File: config.mk
export PLATFORM = asap7
export DESIGN_NAME = transmissor_serial_2bits_flat
export DESIGN_NICKNAME = d
export VERILOG_FILES = /design/src/rtl/transmissor_serial_2bits_if.sv /design/src/rtl/transmissor_serial_2bits.sv /design/src/flat_wrapper.sv
export SDC_FILE = /design/constraint.sdc
export NUM_CORES = 1
export LEC_CHECK = 0
export ABC_AREA = 0
export BUFFER_PORTS_ARGS = -buffer_cell BUFx2_ASAP7_75t_R
export CELL_PAD_IN_SITES_DETAIL_PLACEMENT = 0
export CELL_PAD_IN_SITES_GLOBAL_PLACEMENT = 1
export CORE_MARGIN = 0.75
export CORE_UTILIZATION = 44
export CORNER = TC
export DETAILED_ROUTE_END_ITERATION = 10
export GPL_TIMING_DRIVEN = 0
export PLACE_DENSITY = 0.88
export RECOVER_POWER = 100
export SYNTH_ARGS = -nofsm -noshare
export SYNTH_HDL_FRONTEND = slang
export SYNTH_SLANG_ARGS = --single-unit
File: constraint.sdc
# times in ps, capacitances in fF
create_clock -name clock -period 247 [get_ports clock]
set_input_delay 49.4 -clock clock [delete_from_list [all_inputs] [get_ports clock]]
set_output_delay 49.4 -clock clock [all_outputs]
set_load 5 [all_outputs]
File: src/rtl/transmissor_serial_2bits_if.sv
// Handshake and line signals of the 2-bit serial transmitter.
// The slave modport is the transmitter side; the master modport is the side that feeds it.
interface transmissor_serial_2bits_if;
    logic [1:0] data;
    logic       valido;
    logic       pronto;
    logic       ocupado;
    logic       saida_serial;
    logic       saida_serial_negada;
    logic       concluido;

    modport slave (
        input  data, valido,
        output pronto, ocupado, saida_serial, saida_serial_negada, concluido
    );

    modport master (
        output data, valido,
        input  pronto, ocupado, saida_serial, saida_serial_negada, concluido
    );
endinterface

File: src/rtl/transmissor_serial_2bits.sv
// Serial transmitter for a 2-bit word: START, data[0], data[1], even parity, STOP.
// Each symbol lasts DIVISOR clocks; all outputs are registered except the negated line.
module transmissor_serial_2bits #(
    parameter int unsigned DIVISOR = 4
) (
    input  logic                          clock,
    input  logic                          reset,
    transmissor_serial_2bits_if.slave     bus
);
    localparam int CW = (DIVISOR > 1) ? $clog2(DIVISOR) : 1;

    typedef enum logic [2:0] {
        OCIOSO, INICIO, BIT0, BIT1, PARIDADE, PARADA
    } estado_t;

    estado_t         state_q, state_d;
    logic [CW-1:0]   cnt_q, cnt_d;
    logic [1:0]      data_q, data_d;
    logic            saida_q, saida_d;
    logic            pronto_q, pronto_d;
    logic            ocupado_q, ocupado_d;
    logic            concluido_q, concluido_d;
    logic            fim;

    assign fim = (cnt_q == CW'(DIVISOR - 1));

    always_comb begin
        state_d     = state_q;
        cnt_d       = cnt_q;
        data_d      = data_q;
        saida_d     = 1'b1;
        pronto_d    = 1'b0;
        ocupado_d   = 1'b1;
        concluido_d = 1'b0;

        if (state_q == OCIOSO) begin
            if (bus.valido && pronto_q) begin
                state_d = INICIO;
                data_d  = bus.data;
                cnt_d   = '0;
            end
        end else if (fim) begin
            cnt_d = '0;
            case (state_q)
                INICIO:   state_d = BIT0;
                BIT0:     state_d = BIT1;
                BIT1:     state_d = PARIDADE;
                PARIDADE: state_d = PARADA;
                default:  state_d = OCIOSO;
            endcase
        end else begin
            cnt_d = cnt_q + CW'(1);
        end

        // Outputs are a function of the next state so they can be registered without lag.
        case (state_d)
            INICIO:   saida_d = 1'b0;
            BIT0:     saida_d = data_d[0];
            BIT1:     saida_d = data_d[1];
            PARIDADE: saida_d = data_d[0] ^ data_d[1];
            default:  saida_d = 1'b1;
        endcase
        pronto_d    = (state_d == OCIOSO);
        ocupado_d   = ~pronto_d;
        concluido_d = (state_q == PARADA) && (state_d == OCIOSO);
    end

    always_ff @(posedge clock or negedge reset) begin
        if (!reset) begin
            state_q     <= OCIOSO;
            cnt_q       <= '0;
            data_q      <= 2'b00;
            saida_q     <= 1'b1;
            pronto_q    <= 1'b1;
            ocupado_q   <= 1'b0;
            concluido_q <= 1'b0;
        end else begin
            state_q     <= state_d;
            cnt_q       <= cnt_d;
            data_q      <= data_d;
            saida_q     <= saida_d;
            pronto_q    <= pronto_d;
            ocupado_q   <= ocupado_d;
            concluido_q <= concluido_d;
        end
    end

    assign bus.saida_serial        = saida_q;
    assign bus.saida_serial_negada = ~saida_q;
    assign bus.pronto              = pronto_q;
    assign bus.ocupado             = ocupado_q;
    assign bus.concluido           = concluido_q;
endmodule

File: src/flat_wrapper.sv
// flat-port wrapper written by rule: the top's interface ports become plain ports
module transmissor_serial_2bits_flat 
#(
    parameter int unsigned DIVISOR = 4
)
  (clock, reset, bus_data, bus_valido, bus_pronto, bus_ocupado, bus_saida_serial, bus_saida_serial_negada, bus_concluido);
  transmissor_serial_2bits_if bus_i ();
  input  logic clock;
  input  logic reset;
  input wire logic [$bits(bus_i.data)-1:0] bus_data;
  input wire logic [$bits(bus_i.valido)-1:0] bus_valido;
  output wire logic [$bits(bus_i.pronto)-1:0] bus_pronto;
  output wire logic [$bits(bus_i.ocupado)-1:0] bus_ocupado;
  output wire logic [$bits(bus_i.saida_serial)-1:0] bus_saida_serial;
  output wire logic [$bits(bus_i.saida_serial_negada)-1:0] bus_saida_serial_negada;
  output wire logic [$bits(bus_i.concluido)-1:0] bus_concluido;
  assign bus_i.data = bus_data;
  assign bus_i.valido = bus_valido;
  assign bus_pronto = bus_i.pronto;
  assign bus_ocupado = bus_i.ocupado;
  assign bus_saida_serial = bus_i.saida_serial;
  assign bus_saida_serial_negada = bus_i.saida_serial_negada;
  assign bus_concluido = bus_i.concluido;
  transmissor_serial_2bits #(.DIVISOR(DIVISOR)) u_core (.clock(clock), .reset(reset), .bus(bus_i));
endmodule
Yosys cells after proc, flatten, opt, wreduce, memory -nomap -nowiden

Cells that the tools add are included.

Input bits: 5
Register bits after elaboration: 11
Word-level logic and storage cells: 36
Output and inout bits: 5

Muxes and demuxes: 10
Add/subtract/negate cells: 1
Bitwise logic cells: 3
Equality and inequality tests: 11
Reductions and logical operators: 4

Operators with widths:

| cell                                                                  | count |
|---|---|
| 3-bit by 2-bit equality test with 1-bit output, second input constant | 4 |
| 3-bit case mux with 4 select lines                                    | 1 |
| 2-bit 2-to-1 mux                                                      | 5 |
| 3-bit equality test, second input constant                            | 3 |
| 3-bit 2-to-1 mux                                                      | 3 |
| 3-bit by 1-bit equality test with 1-bit output, second input constant | 2 |
| 3-bit logical NOT                                                     | 2 |
| 1-bit case mux with 4 select lines                                    | 1 |
| 2-bit by 1-bit adder with 2-bit output, second input constant         | 1 |
| 2-bit equality test, second input constant                            | 1 |
| 1-bit logical AND                                                     | 2 |
| 2-bit != test, second input constant                                  | 1 |
| 1-bit NOT                                                             | 2 |
| 1-bit XOR                                                             | 1 |

Depth between registers and ports, before layout

Gate-level depths: netlist of the first run.

Depth after elaboration: 6
Gate-level depth with buffers: 6
Gate-level depth less buffers: 5

Worst setup path after synthesis of the first run

OpenSTA, ideal clock, no wires.

Path type: register -> register
Start point: register u_core.state_q[2]
End point: register u_core.saida_q (netlist: u_core.bus.saida_serial)
Setup slack: 9.2 ps
Clock period less this slack: 237.8 ps
Library setup time: 8.6 ps
Buffers on the path: 1
Required time: 238.4 ps
Arrival time: 229.2 ps
Stages on the path, launching flop included: 7
Path through: DFFASRHQNx1 > BUFx6f > XNOR2x1 > OR4x1 > AO32x1 > AO21x1 > AO221x2

Word-level cells in the longest chain between the ends: 6
Elaborated cells on any way between the ends: 16
Classes of those cells: 8 x eq/ne; 6 x mux; 1 x bitwise; 1 x reduce/logical

RTL lines:

| what                                              | RTL line                       | RTL |
|---|---|---|
| start: declaration                                | transmissor_serial_2bits.sv:16 | `estado_t state_q, state_d;` |
| start signal: assignment                          | transmissor_serial_2bits.sv:78 | `state_q <= state_d;` |
| 3-bit equality test, or another cell as far along | transmissor_serial_2bits.sv:44 | `case (state_q)` |
| 3-bit case mux with 4 select lines                | transmissor_serial_2bits.sv:44 |  |
| 3-bit 2-to-1 mux                                  | transmissor_serial_2bits.sv:42 | `end else if (fim) begin` |
| 3-bit 2-to-1 mux                                  | transmissor_serial_2bits.sv:36 | `if (state_q == OCIOSO) begin` |
| 3-bit equality test, or another cell as far along | transmissor_serial_2bits.sv:56 | `case (state_d)` |
| 1-bit case mux with 4 select lines *              | transmissor_serial_2bits.sv:56 |  |
| named net u_core.saida_d                          | transmissor_serial_2bits.sv:19 | `logic saida_q, saida_d;` |
| end signal: assignment                            | transmissor_serial_2bits.sv:81 | `saida_q <= saida_d;` |
| end: declaration                                  | transmissor_serial_2bits.sv:19 |  |

The timed path passes the listed nets; every way through them passes the cells marked *.
A chain may end at the register's enable or synchronous reset.

Final worst setup path of the first run

Start point: register u_core.state_q[0]
End point: register u_core.saida_q (netlist: u_core.bus.saida_serial)

Word-level cells in the longest chain between the ends: 6
Elaborated cells on any way between the ends: 16
Classes of those cells: 8 x eq/ne; 6 x mux; 1 x bitwise; 1 x reduce/logical

RTL lines:

| what                                              | RTL line |
|---|---|
| 3-bit equality test, or another cell as far along | transmissor_serial_2bits.sv:44 |
| 3-bit case mux with 4 select lines                | transmissor_serial_2bits.sv:44 |
| 3-bit 2-to-1 mux                                  | transmissor_serial_2bits.sv:42 |
| 3-bit 2-to-1 mux *                                | transmissor_serial_2bits.sv:36 |
| named net u_core.state_d[2]                       | transmissor_serial_2bits.sv:16 |
| 3-bit equality test, or another cell as far along | transmissor_serial_2bits.sv:56 |
| 1-bit case mux with 4 select lines *              | transmissor_serial_2bits.sv:56 |
| named net u_core.saida_d                          | transmissor_serial_2bits.sv:19 |

Marked as above.

==> reports/qor.yml, run 1 <==
global_routing:
  grt_max_degree: 12
  groute.usage.overall: 0.0544
  overflow_after_grt: 0
  wire_length_of_the_first_global_routing_pass_um: 236
  grt_pass1_vias: 585
synthesis:
  yosysTopAreaCellShare: 0.468
  post-synth-top-count-cell: "DFFASRHQNx1"
  postSynthCellCount: 59
  synth_compound_gate_area_share: 0.198
  synth_top_cell_by_area: "DFFASRHQNx1"
  synthesis.area_um2: 8.91
  post_synth_fa_ha_maj_area_fraction: 0
  ys_ff_latch: 11
  fraction_of_registers_with_async_set_reset: 1.00
  synth_xor_xnor_area_share: 0.0556
  post_synth_num_cell_types: 25
  synthesis.area_per_instance_um2: 0.151
  synthFlopType: "DFFASRHQNx1"
  netlist_top_cells_count: "DFFASRHQNx1 (11), INVx1 (10), AO21x1 (5)"
  synth-simple-area-share: 0.182
  post_synth_main_area_contributors: "DFFASRHQNx1 (47%), AO21x1 (4.9%), INVx1 (4.9%)"
  synth_comb_area_leader: "compound AO/OA/AOI/OAI gates"
  synth.yosys.warnings: 1
  seq_area_frac_synth: 0.468
routing:
  first_iter_violations: 0
  wl_m4_um: 16
  routedLengthm2_um: 49
  detail_route.first_pass.iterations: 1
  avgRoutedWirePerCell_um: 1.17
  route.antenna.remaining_nets: 0
  wirelength_um: 143
  post-route-drc-count: 0
  route.m3.wl_um: 73
  via_count: 629
  vias_per_cell: 5.16
  route.top_layer_used: "M5"
worst_setup_path:
  critical_path.startpoint_type: "register"
  critical_path.reg2reg.endpoint: "u_core.bus.saida_serial"
  critPathLaunch: "u_core.state_q[0]"
  cp_max_fo: 5
  timing.reg2reg.setup_slack_ps: 4
  sort_of_element_at_the_end_of_the_critical_path: "register"
  required_ps: 269
  worst-setup-path-type: "register to register"
  crit-reg2reg-launch: "u_core.state_q[0]"
  r2r_cells: 5
  critical_path_arrival_ps: 265
layout:
  n_antenna_cell: 0
  post_route_cells_drive_above_1_share: 0.389
  number_of_nets_in_the_finished_design: 96
  fin_cells: 122
  area_delta_synth_final_pct: 34.4
timing:
  max_slew.worst_pin.slew_ps: 54.0
  worst_slack_ps: 4.00
  slew_headroom: 0.831
  achievable-frequency_mhz: 4120
  final_min_period_over_clock_period: 0.984
  finalClockSkew_ps: 3.37
  final_max_slew_viol_count: 0
  final-setup-viol-count: 0
  hold_viol: 0
  post-route-min-period_ps: 243
clocking:
  clk-insertion-delay-late_ps: 40
  clock-root-buffer: "BUFx2"
  cts_num_sinks: 11
  cts-root-to-sink-buffers: 2
  cts_tree: "done"
  cts_resized: 0
  clock_tree.htree_level_count: 1
  cts-buffers-inserted: 3
  post_cts_hold_buffer_count: 0
  clkTransAtPathRegs_ps: 22
power:
  power_leakage_nw: 7.79
  peakVddDrop_uv: 9430
  power_per_cell_area_mw_per_mm2: 31100
placement:
  numPortBuffers: 9
  place.detailed.instances: 110
  post-place-ws_ps: -0.0474
  routabilityCongestion: 0.464
  place_hpwl_um: 105
hold_path:
  hold_path_class: "primary input to asynchronous set/reset pin"
die:
  initial_utilization: 0.460
  placeableCoreArea_um2: 19.4
  area_of_the_die_um2: 36.0
  rows: 16
  chip_width_um: 6.00
  io_count: 10
  chipHeight_um: 6.00
status:
  status: "finished, final reports clean"
job:
  timing.max_cap.violations: 0
==> worst max-delay path, stage by stage (launching register included) <==
cell and delay (ps):
DFFASRHQNx1 78, BUFx2 33, OR5x1 51, OAI21x1 15, AO21x1 19, AO221x2 27
==> repair_timing <==
| action | in CTS | in global routing |
|---|---|---|
| pin swaps | 0 | 2 |
| setup buffers | 1 | 7 |
| endpoints found under the setup margin | 1 | 1 |
==> layer usage <==
layer / GRT usage / vias to the layer above
M7: 0 / -
M6: 0 / 0
M5: 0.0304 / 0
M4: 0.0207 / 8
M3: 0.103 / 34
M2: 0.114 / 342
M1: - / 245
==> cells in the final DEF (no fill, tap or decap) <==
master,synthesis,routed
NAND3x1,2,2
AO32x1,1,1
AO21x1,5,5
XOR2x2,1,1
DFFASRHQNx1,11,11
BUFx2,0,14
AND3x1,2,2
XNOR2x1,1,1
NAND2x1,3,3
BUFx3,1,7
OAI21x1,3,3
AO221x2,1,1
OR5x1,1,1
AO31x2,1,1
NOR2x1,1,1
BUFx6f,2,3
OR2x2,1,1
OR4x1,2,2
OA21x2,2,2
INVx1,10,10
AND2x2,3,3
OR3x2,1,1
AOI21x1,1,1
OAI22x1,1,1
TIEHIx1,1,11
XNOR2x2,1,1
==> sequential cells by signal, indices dropped and copies added (netlist names) <==
name	flops
u_core.bus.concluido	1
u_core.bus.ocupado	1
u_core.bus.pronto	1
u_core.bus.saida_serial	1
u_core.cnt_q	2
u_core.data_q	2
u_core.state_q	3
==> kinds of logic (layout without fill, tap and decap cells) <==
group | count (synthesis) | after routing
xor gates and xnor gates | 3 | 3
AOI/OAI and AO/OA | 15 | 15
buffers and inverters | 13 | 34
DFF | 11 | 11
other | 1 | 11
and+or+nand+nor | 16 | 16
==> area by class of cell <==
cell class	instances	area, um^2
well taps	32	0.933
flip-flops and latches	11	4.17
tie cells	11	0.481
inverters	10	0.437
fillers	110	7.39
repair buffers	17	1.40
plain buffers	3	0.379
multi-input cells	34	3.88
clock buffers	4	0.292
==> through the flow <==
step	area, um^2	total power [mW]	TNS [ps]	hold slack (ps)	utilization
after floorplan	9.35	0.283	0	22.7	-
after global placement	10.9	0.307	0	54.0	0.565
after detailed placement	10.9	0.310	-0.0474	54.7	0.565
after CTS	11.3	0.347	0	5.27	0.584
after global routing	12.0	0.388	-0.801	4.12	0.618
final	12.0	0.373	0	5.89	0.618
==> power breakdown <==
part | internal (mW) | total [mW] | switching, mW | leakage [nW]
registers | 0.0876 | 0.106 | 0.0186 | 1.90
logic | 0.120 | 0.233 | 0.113 | 5.62
clock network | 0.0164 | 0.0336 | 0.0172 | 0.273
total | 0.224 | 0.373 | 0.149 | 7.79
==> how the worst max path moves through the flow <==
| stage | end | slack, ps |
|---|---|---|
| 5_1_grt | u_core.bus.saida_serial | -0.8 |
| 6_report | u_core.bus.saida_serial | 4 |
| 4_1_cts | u_core.bus.saida_serial | 1 |
| 3_3_place_gp | u_core.bus.saida_serial | 3 |
| 2_1_floorplan | u_core.bus.saida_serial | 9 |
| 3_5_place_dp | u_core.bus.saida_serial | -0.05 |
(Power assumes the default switching activity.)
==> run 2: changes to the inputs <==
Clock period 247 ps to 245 ps, I/O delays scaled along.
==> reports/qor.yml, run 2 (same netlist as run 1, synthesis figures left out) <==
job:
  timing.max_cap.violations: 0
layout:
  top_register: "u_core.state_q"
  fillCellCount: 110
  layout.cells.most_common_list: "BUFx2 (15), DFFASRHQNx1 (11), TIEHIx1 (11)"
  area_delta_synth_final_pct: 36.8
  post-route-cell-area_um2: 12.2
  n_antenna_cell: 0
  largest_registers: "u_core.state_q (3), u_core.cnt_q (2), u_core.data_q (2)"
  layout.cells.most_common: "BUFx2"
  number_of_nets_in_the_finished_design: 98
  largest_register_ffs: 3
  post_route_cells_drive_above_1_share: 0.413
timing:
  final-setup-viol-count: 0
  final_max_slew_viol_count: 0
  finalClockSkew_ps: 3.57
  hold_viol: 0
  final_min_period_over_clock_period: 0.983
  slew_headroom: 0.833
  max_slew.worst_pin.slew_ps: 53.6
  unrepaired_setup_endpoints_after_global_routing: "no"
  post-route-min-period_ps: 241
  achievable-frequency_mhz: 4150
clocking:
  clock-root-buffer: "BUFx2"
  clk-insertion-delay-late_ps: 41
  cts-buffers-inserted: 3
  clkTransAtPathRegs_ps: 22
  cts-root-to-sink-buffers: 2
  clock_tree.htree_level_count: 1
  post_cts_hold_buffer_count: 0
  cts_num_sinks: 11
  cts_tree: "done"
worst_setup_path:
  sort_of_element_at_the_end_of_the_critical_path: "register"
  timing.critical_path.cells: "BUFx3 > OR5x1 > OAI21x1 > AO21x1 > AO221x2"
  critical_path.startpoint_type: "register"
  timing.critical_path.slowest_cell_delay_ps: 79
  cp_max_fo: 5
  worst-setup-path-type: "register to register"
  required_ps: 268
  critical_path_arrival_ps: 264
  crit_path_top_delay_cell: "DFFASRHQNx1"
  crit_buf_inv: 1
  timing.critical_path.max_delay_family: "flip-flops"
routing:
  avgRoutedWirePerCell_um: 1.15
  detail_route.first_pass.iterations: 2
  via_count: 632
  first_iter_violations: 7
  wirelength_um: 142
  vias_per_cell: 5.10
  post-route-drc-count: 0
  route.antenna.remaining_nets: 0
power:
  total_power_mw: 0.386
  switching_power_mw: 0.154
  sequentialPowerShare: 0.277
  sw_frac_of_total: 0.398
  p_int_mw: 0.232
  peakVddDrop_uv: 9530
  power_leakage_nw: 8.03
  power_per_cell_area_mw_per_mm2: 31700
  pwr-share-comb: 0.634
  power.share.clock: 0.089
die:
  chipHeight_um: 6.00
  initial_utilization: 0.460
  io_count: 10
  chip_width_um: 6.00
  area_of_the_die_um2: 36.0
  rows: 16
  placeableCoreArea_um2: 19.4
placement:
  routabilityCongestion: 0.464
  place_hpwl_um: 105
  numPortBuffers: 9
  postPlaceCellArea_um2: 10.9
global_routing:
  groute.usage.overall: 0.0559
  grt_pass1_vias: 615
  grt_max_degree: 12
  wire_length_of_the_first_global_routing_pass_um: 242
  overflow_after_grt: 0
hold_path:
  hold_path_class: "primary input to asynchronous set/reset pin"
status:
  status: "finished, final reports clean"
[run 2: power by group through the flow]
stage / combinational, mW / sequential, mW / clock, mW
final: 0.245 / 0.107 / 0.0344
after detailed placement: 0.201 / 0.112 / 0
after global routing: 0.256 / 0.109 / 0.0367
after global placement: 0.199 / 0.111 / 0
after CTS: 0.219 / 0.109 / 0.0349
after floorplan: 0.172 / 0.113 / 0
[run 2: layer usage]
layer / wire length (um) / GRT usage
M3: 74 / 0.110
M6: 0 / 0
M5: 4 / 0.0304
M4: 14 / 0.0207
M2: 48 / 0.113
M7: 0 / 0
[run 2: final cells by class]
class,instances,area [um^2],share of cell area
Inverter,10,0.437,0.0359
Timing Repair Buffer,19,1.56,0.128
Buffer,3,0.379,0.0311
Tie cell,11,0.481,0.0395
Clock buffer,4,0.292,0.0239
Tap cell,32,0.933,0.0766
Sequential cell,11,4.17,0.342
Multi-Input combinational cell,34,3.94,0.323
[run 2: final timing paths]
kind                                    from                 endpoint  slack [ps]  depth (start not counted)
max                        u_core.state_q[0]  u_core.bus.saida_serial           4                          5
min                                    reset     u_core.bus.concluido           5                          1
max reg2reg                u_core.state_q[0]  u_core.bus.saida_serial           4                          5
min reg2reg                  u_core.cnt_q[0]          u_core.cnt_q[0]          73                          2
max in group asynchronous              reset  u_core.bus.saida_serial         201                          1
min in group clock               bus_data[0]         u_core.data_q[0]          31                          2
[run 2: stage by stage]
stage	setup TNS, ps	util	cells	hold slack [ps]	worst slack (ps)
2_1_floorplan	0	-	69	22.3	7.17
3_3_place_gp	0	0.565	110	53.6	1.44
3_5_place_dp	-2.05	0.565	110	54.3	-2.05
4_1_cts	0	0.601	118	4.87	0.208
5_1_grt	0	0.630	124	3.43	0.227
6_report	0	0.630	124	4.69	4.18
[run 2: timing repair]
action	in CTS	in global routing
pin swaps	0	3
setup endpoints to repair	1	1
resized for setup	0	1
setup buffers	4	6
==> run 3: changes to the inputs <==
Settings changed: ABC_AREA 0 to 1, CORE_UTILIZATION 44 to 46, PLACE_DENSITY 0.88 to 0.89.
==> reports/qor.yml, run 3 <==
synthesis:
  post-synth-top-count-cell: "INVx1"
  postSynthCellCount: 81
  post_synth_main_area_contributors: "DFFASRHQNx1 (36%), AOI21x1 (7.1%), NAND2x1 (6.9%)"
  synthFlopType: "DFFASRHQNx1"
  synthesis.area_per_instance_um2: 0.141
  fraction_of_registers_with_async_set_reset: 1.00
  netlist_top_cells_count: "INVx1 (12), DFFASRHQNx1 (11), NAND2x1 (9)"
  synthesis.area_um2: 11.5
  post_synth_num_cell_types: 24
  ys_ff_latch: 11
  yosysTopAreaCellShare: 0.364
  synth.yosys.warnings: 1
  seq_area_frac_synth: 0.364
  synth_top_cell_by_area: "DFFASRHQNx1"
timing:
  final_max_slew_viol_count: 0
  max_slew.worst_pin.slew_ps: 55.6
  achievable-frequency_mhz: 4100
  final-setup-viol-count: 0
  hold_viol: 0
  unrepaired_setup_endpoints_after_global_routing: "yes"
  final_min_period_over_clock_period: 0.995
  slew_headroom: 0.826
  post-route-min-period_ps: 244
  finalClockSkew_ps: 2.93
global_routing:
  grt_max_degree: 12
  wire_length_of_the_first_global_routing_pass_um: 286
  overflow_after_grt: 0
  groute.usage.overall: 0.0558
  grt_pass1_vias: 719
power:
  peakVddDrop_uv: 9480
  power_per_cell_area_mw_per_mm2: 32500
  power_leakage_nw: 9.46
routing:
  wirelength_um: 160
  first_iter_violations: 16
  avgRoutedWirePerCell_um: 1.09
  detail_route.first_pass.iterations: 2
  via_count: 704
  route.antenna.remaining_nets: 0
  vias_per_cell: 4.79
  post-route-drc-count: 0
worst_setup_path:
  required_ps: 266
  worst-setup-path-type: "register to register"
  cp_max_fo: 4
  critical_path.startpoint_type: "register"
  sort_of_element_at_the_end_of_the_critical_path: "register"
  critical_path_arrival_ps: 264
clocking:
  cts-root-to-sink-buffers: 2
  clk-insertion-delay-late_ps: 40
  clkTransAtPathRegs_ps: 21
  cts-buffers-inserted: 3
  cts_num_sinks: 11
  post_cts_hold_buffer_count: 0
  clock_tree.htree_level_count: 1
  cts_tree: "done"
  clock-root-buffer: "BUFx2"
status:
  status: "finished, final reports clean"
layout:
  post_route_cells_drive_above_1_share: 0.360
  largest_registers: "u_core.state_q (3), u_core.cnt_q (2), u_core.data_q (2)"
  multiInputGateArea_um2: 5.77
  fillCellCount: 139
  fin_cells: 147
  area_delta_synth_final_pct: 27.7
  layout.cells.most_common: "BUFx2"
  area_taken_by_flip_flops_and_latches_um2: 4.17
  number_of_nets_in_the_finished_design: 117
  largest_register_ffs: 3
  n_antenna_cell: 0
  top_register: "u_core.state_q"
  layout.cells.most_common_list: "BUFx2 (13), INVx1 (11), DFFASRHQNx1 (11), TIEHIx1 (11), NAND2x1 (8)"
  final_core_utilization: 0.606
die:
  rows: 18
  chipHeight_um: 6.49
  area_of_the_die_um2: 42.1
  io_count: 10
  chip_width_um: 6.49
  placeableCoreArea_um2: 24.1
  initial_utilization: 0.475
placement:
  numPortBuffers: 9
  place_hpwl_um: 125
  routabilityCongestion: 0.488
  place.detailed.instances: 136
hold_path:
  hold_path_class: "primary input to asynchronous set/reset pin"
job:
  timing.max_cap.violations: 0
run 3: cell count changes after synthesis, sizes merged, moves of 2 or more:
cell	change
AND2	-2
NOR3	+3
AO21	-2
INV	+8
NOR2	+9
AOI21	+6
NAND2	+7
OA21	-2
NAND3	+2
OR4	-2
OAI21	+3
run 3: layer usage:
metal / GRT usage / wire [um] / vias up
M7: 0 / 0 / -
M6: 0 / 0 / 0
M5: 0.0314 / 7 / 0
M4: 0.0121 / 6 / 12
M3: 0.126 / 91 / 22
M2: 0.103 / 54 / 378
M1: - / - / 292
run 3: logic make-up (layout without fill, tap and decap cells):
logic type / Yosys count / in the layout / synth area share
compound gates: 17 / 17 / 0.165
xor+xnor: 1 / 1 / 0.0153
buf+inv: 21 / 41 / 0.139
flops: 11 / 11 / 0.364
other cells: 1 / 11 / 0.00382
simple gates: 30 / 30 / 0.313
run 3: path summary, 6_finish.rpt:
kind / start / endpoint / slack [ps] / cells past startpoint
worst max-delay path: u_core.cnt_q[0] / u_core.bus.saida_serial / 1 / 7
worst min-delay path: reset / u_core.state_q[2] / 6 / 1
worst max register to register: u_core.cnt_q[0] / u_core.bus.saida_serial / 1 / 7
worst min register to register: u_core.data_q[1] / u_core.data_q[1] / 81 / 3
max in group asynchronous: reset / u_core.bus.pronto / 203 / 1
min in group clock: bus_data[1] / u_core.data_q[1] / 59 / 5
run 3: timing repair:
action	CTS	global route
cloned	0	0
endpoints found under the setup margin	2	2
gates resized for setup	2	3
pin swaps	3	5
endpoints found under the hold margin	0	0
setup buffers	4	3
run 3: power breakdown:
group / internal, mW / switching [mW] / total [mW]
logic: 0.137 / 0.197 / 0.334
clock network: 0.0165 / 0.0171 / 0.0337
registers: 0.0915 / 0.0164 / 0.108
run 3: per-stage QoR:
| stage | TNS [ps] | hold WS (ps) | area (um^2) | total power [mW] | worst slack (ps) |
|---|---|---|---|---|---|
| 6_report | 0 | 5.70 | 14.6 | 0.476 | 1.21 |
| 5_1_grt | -14.1 | 4.86 | 14.6 | 0.497 | -7.14 |
| 3_5_place_dp | -13.0 | 54.0 | 13.6 | 0.413 | -10.8 |
| 3_3_place_gp | -9.65 | 53.4 | 13.6 | 0.409 | -8.31 |
| 4_1_cts | 0 | 5.61 | 14.4 | 0.467 | 0.662 |
| 2_1_floorplan | 0 | 22.3 | 11.9 | 0.378 | 0.0322 |
run 3: cell type report:
type / count / area share
Buffer: 3 / 0.0418
Clock buffer: 4 / 0.0199
Inverter: 18 / 0.0637
Multi-Input combinational cell: 48 / 0.394
Sequential cell: 11 / 0.285
Tap cell: 36 / 0.0717
Tie cell: 11 / 0.0329
Timing Repair Buffer: 16 / 0.0906
run 3: worst max-delay path, cell delays in order (launching register included):
cell,delay (ps)
DFFASRHQNx1,73
NOR2x2,25
AND2x2,27
OAI21x1,29
OAI21x1,20
NOR2x1,20
NOR2x2,15
NAND3x1,14
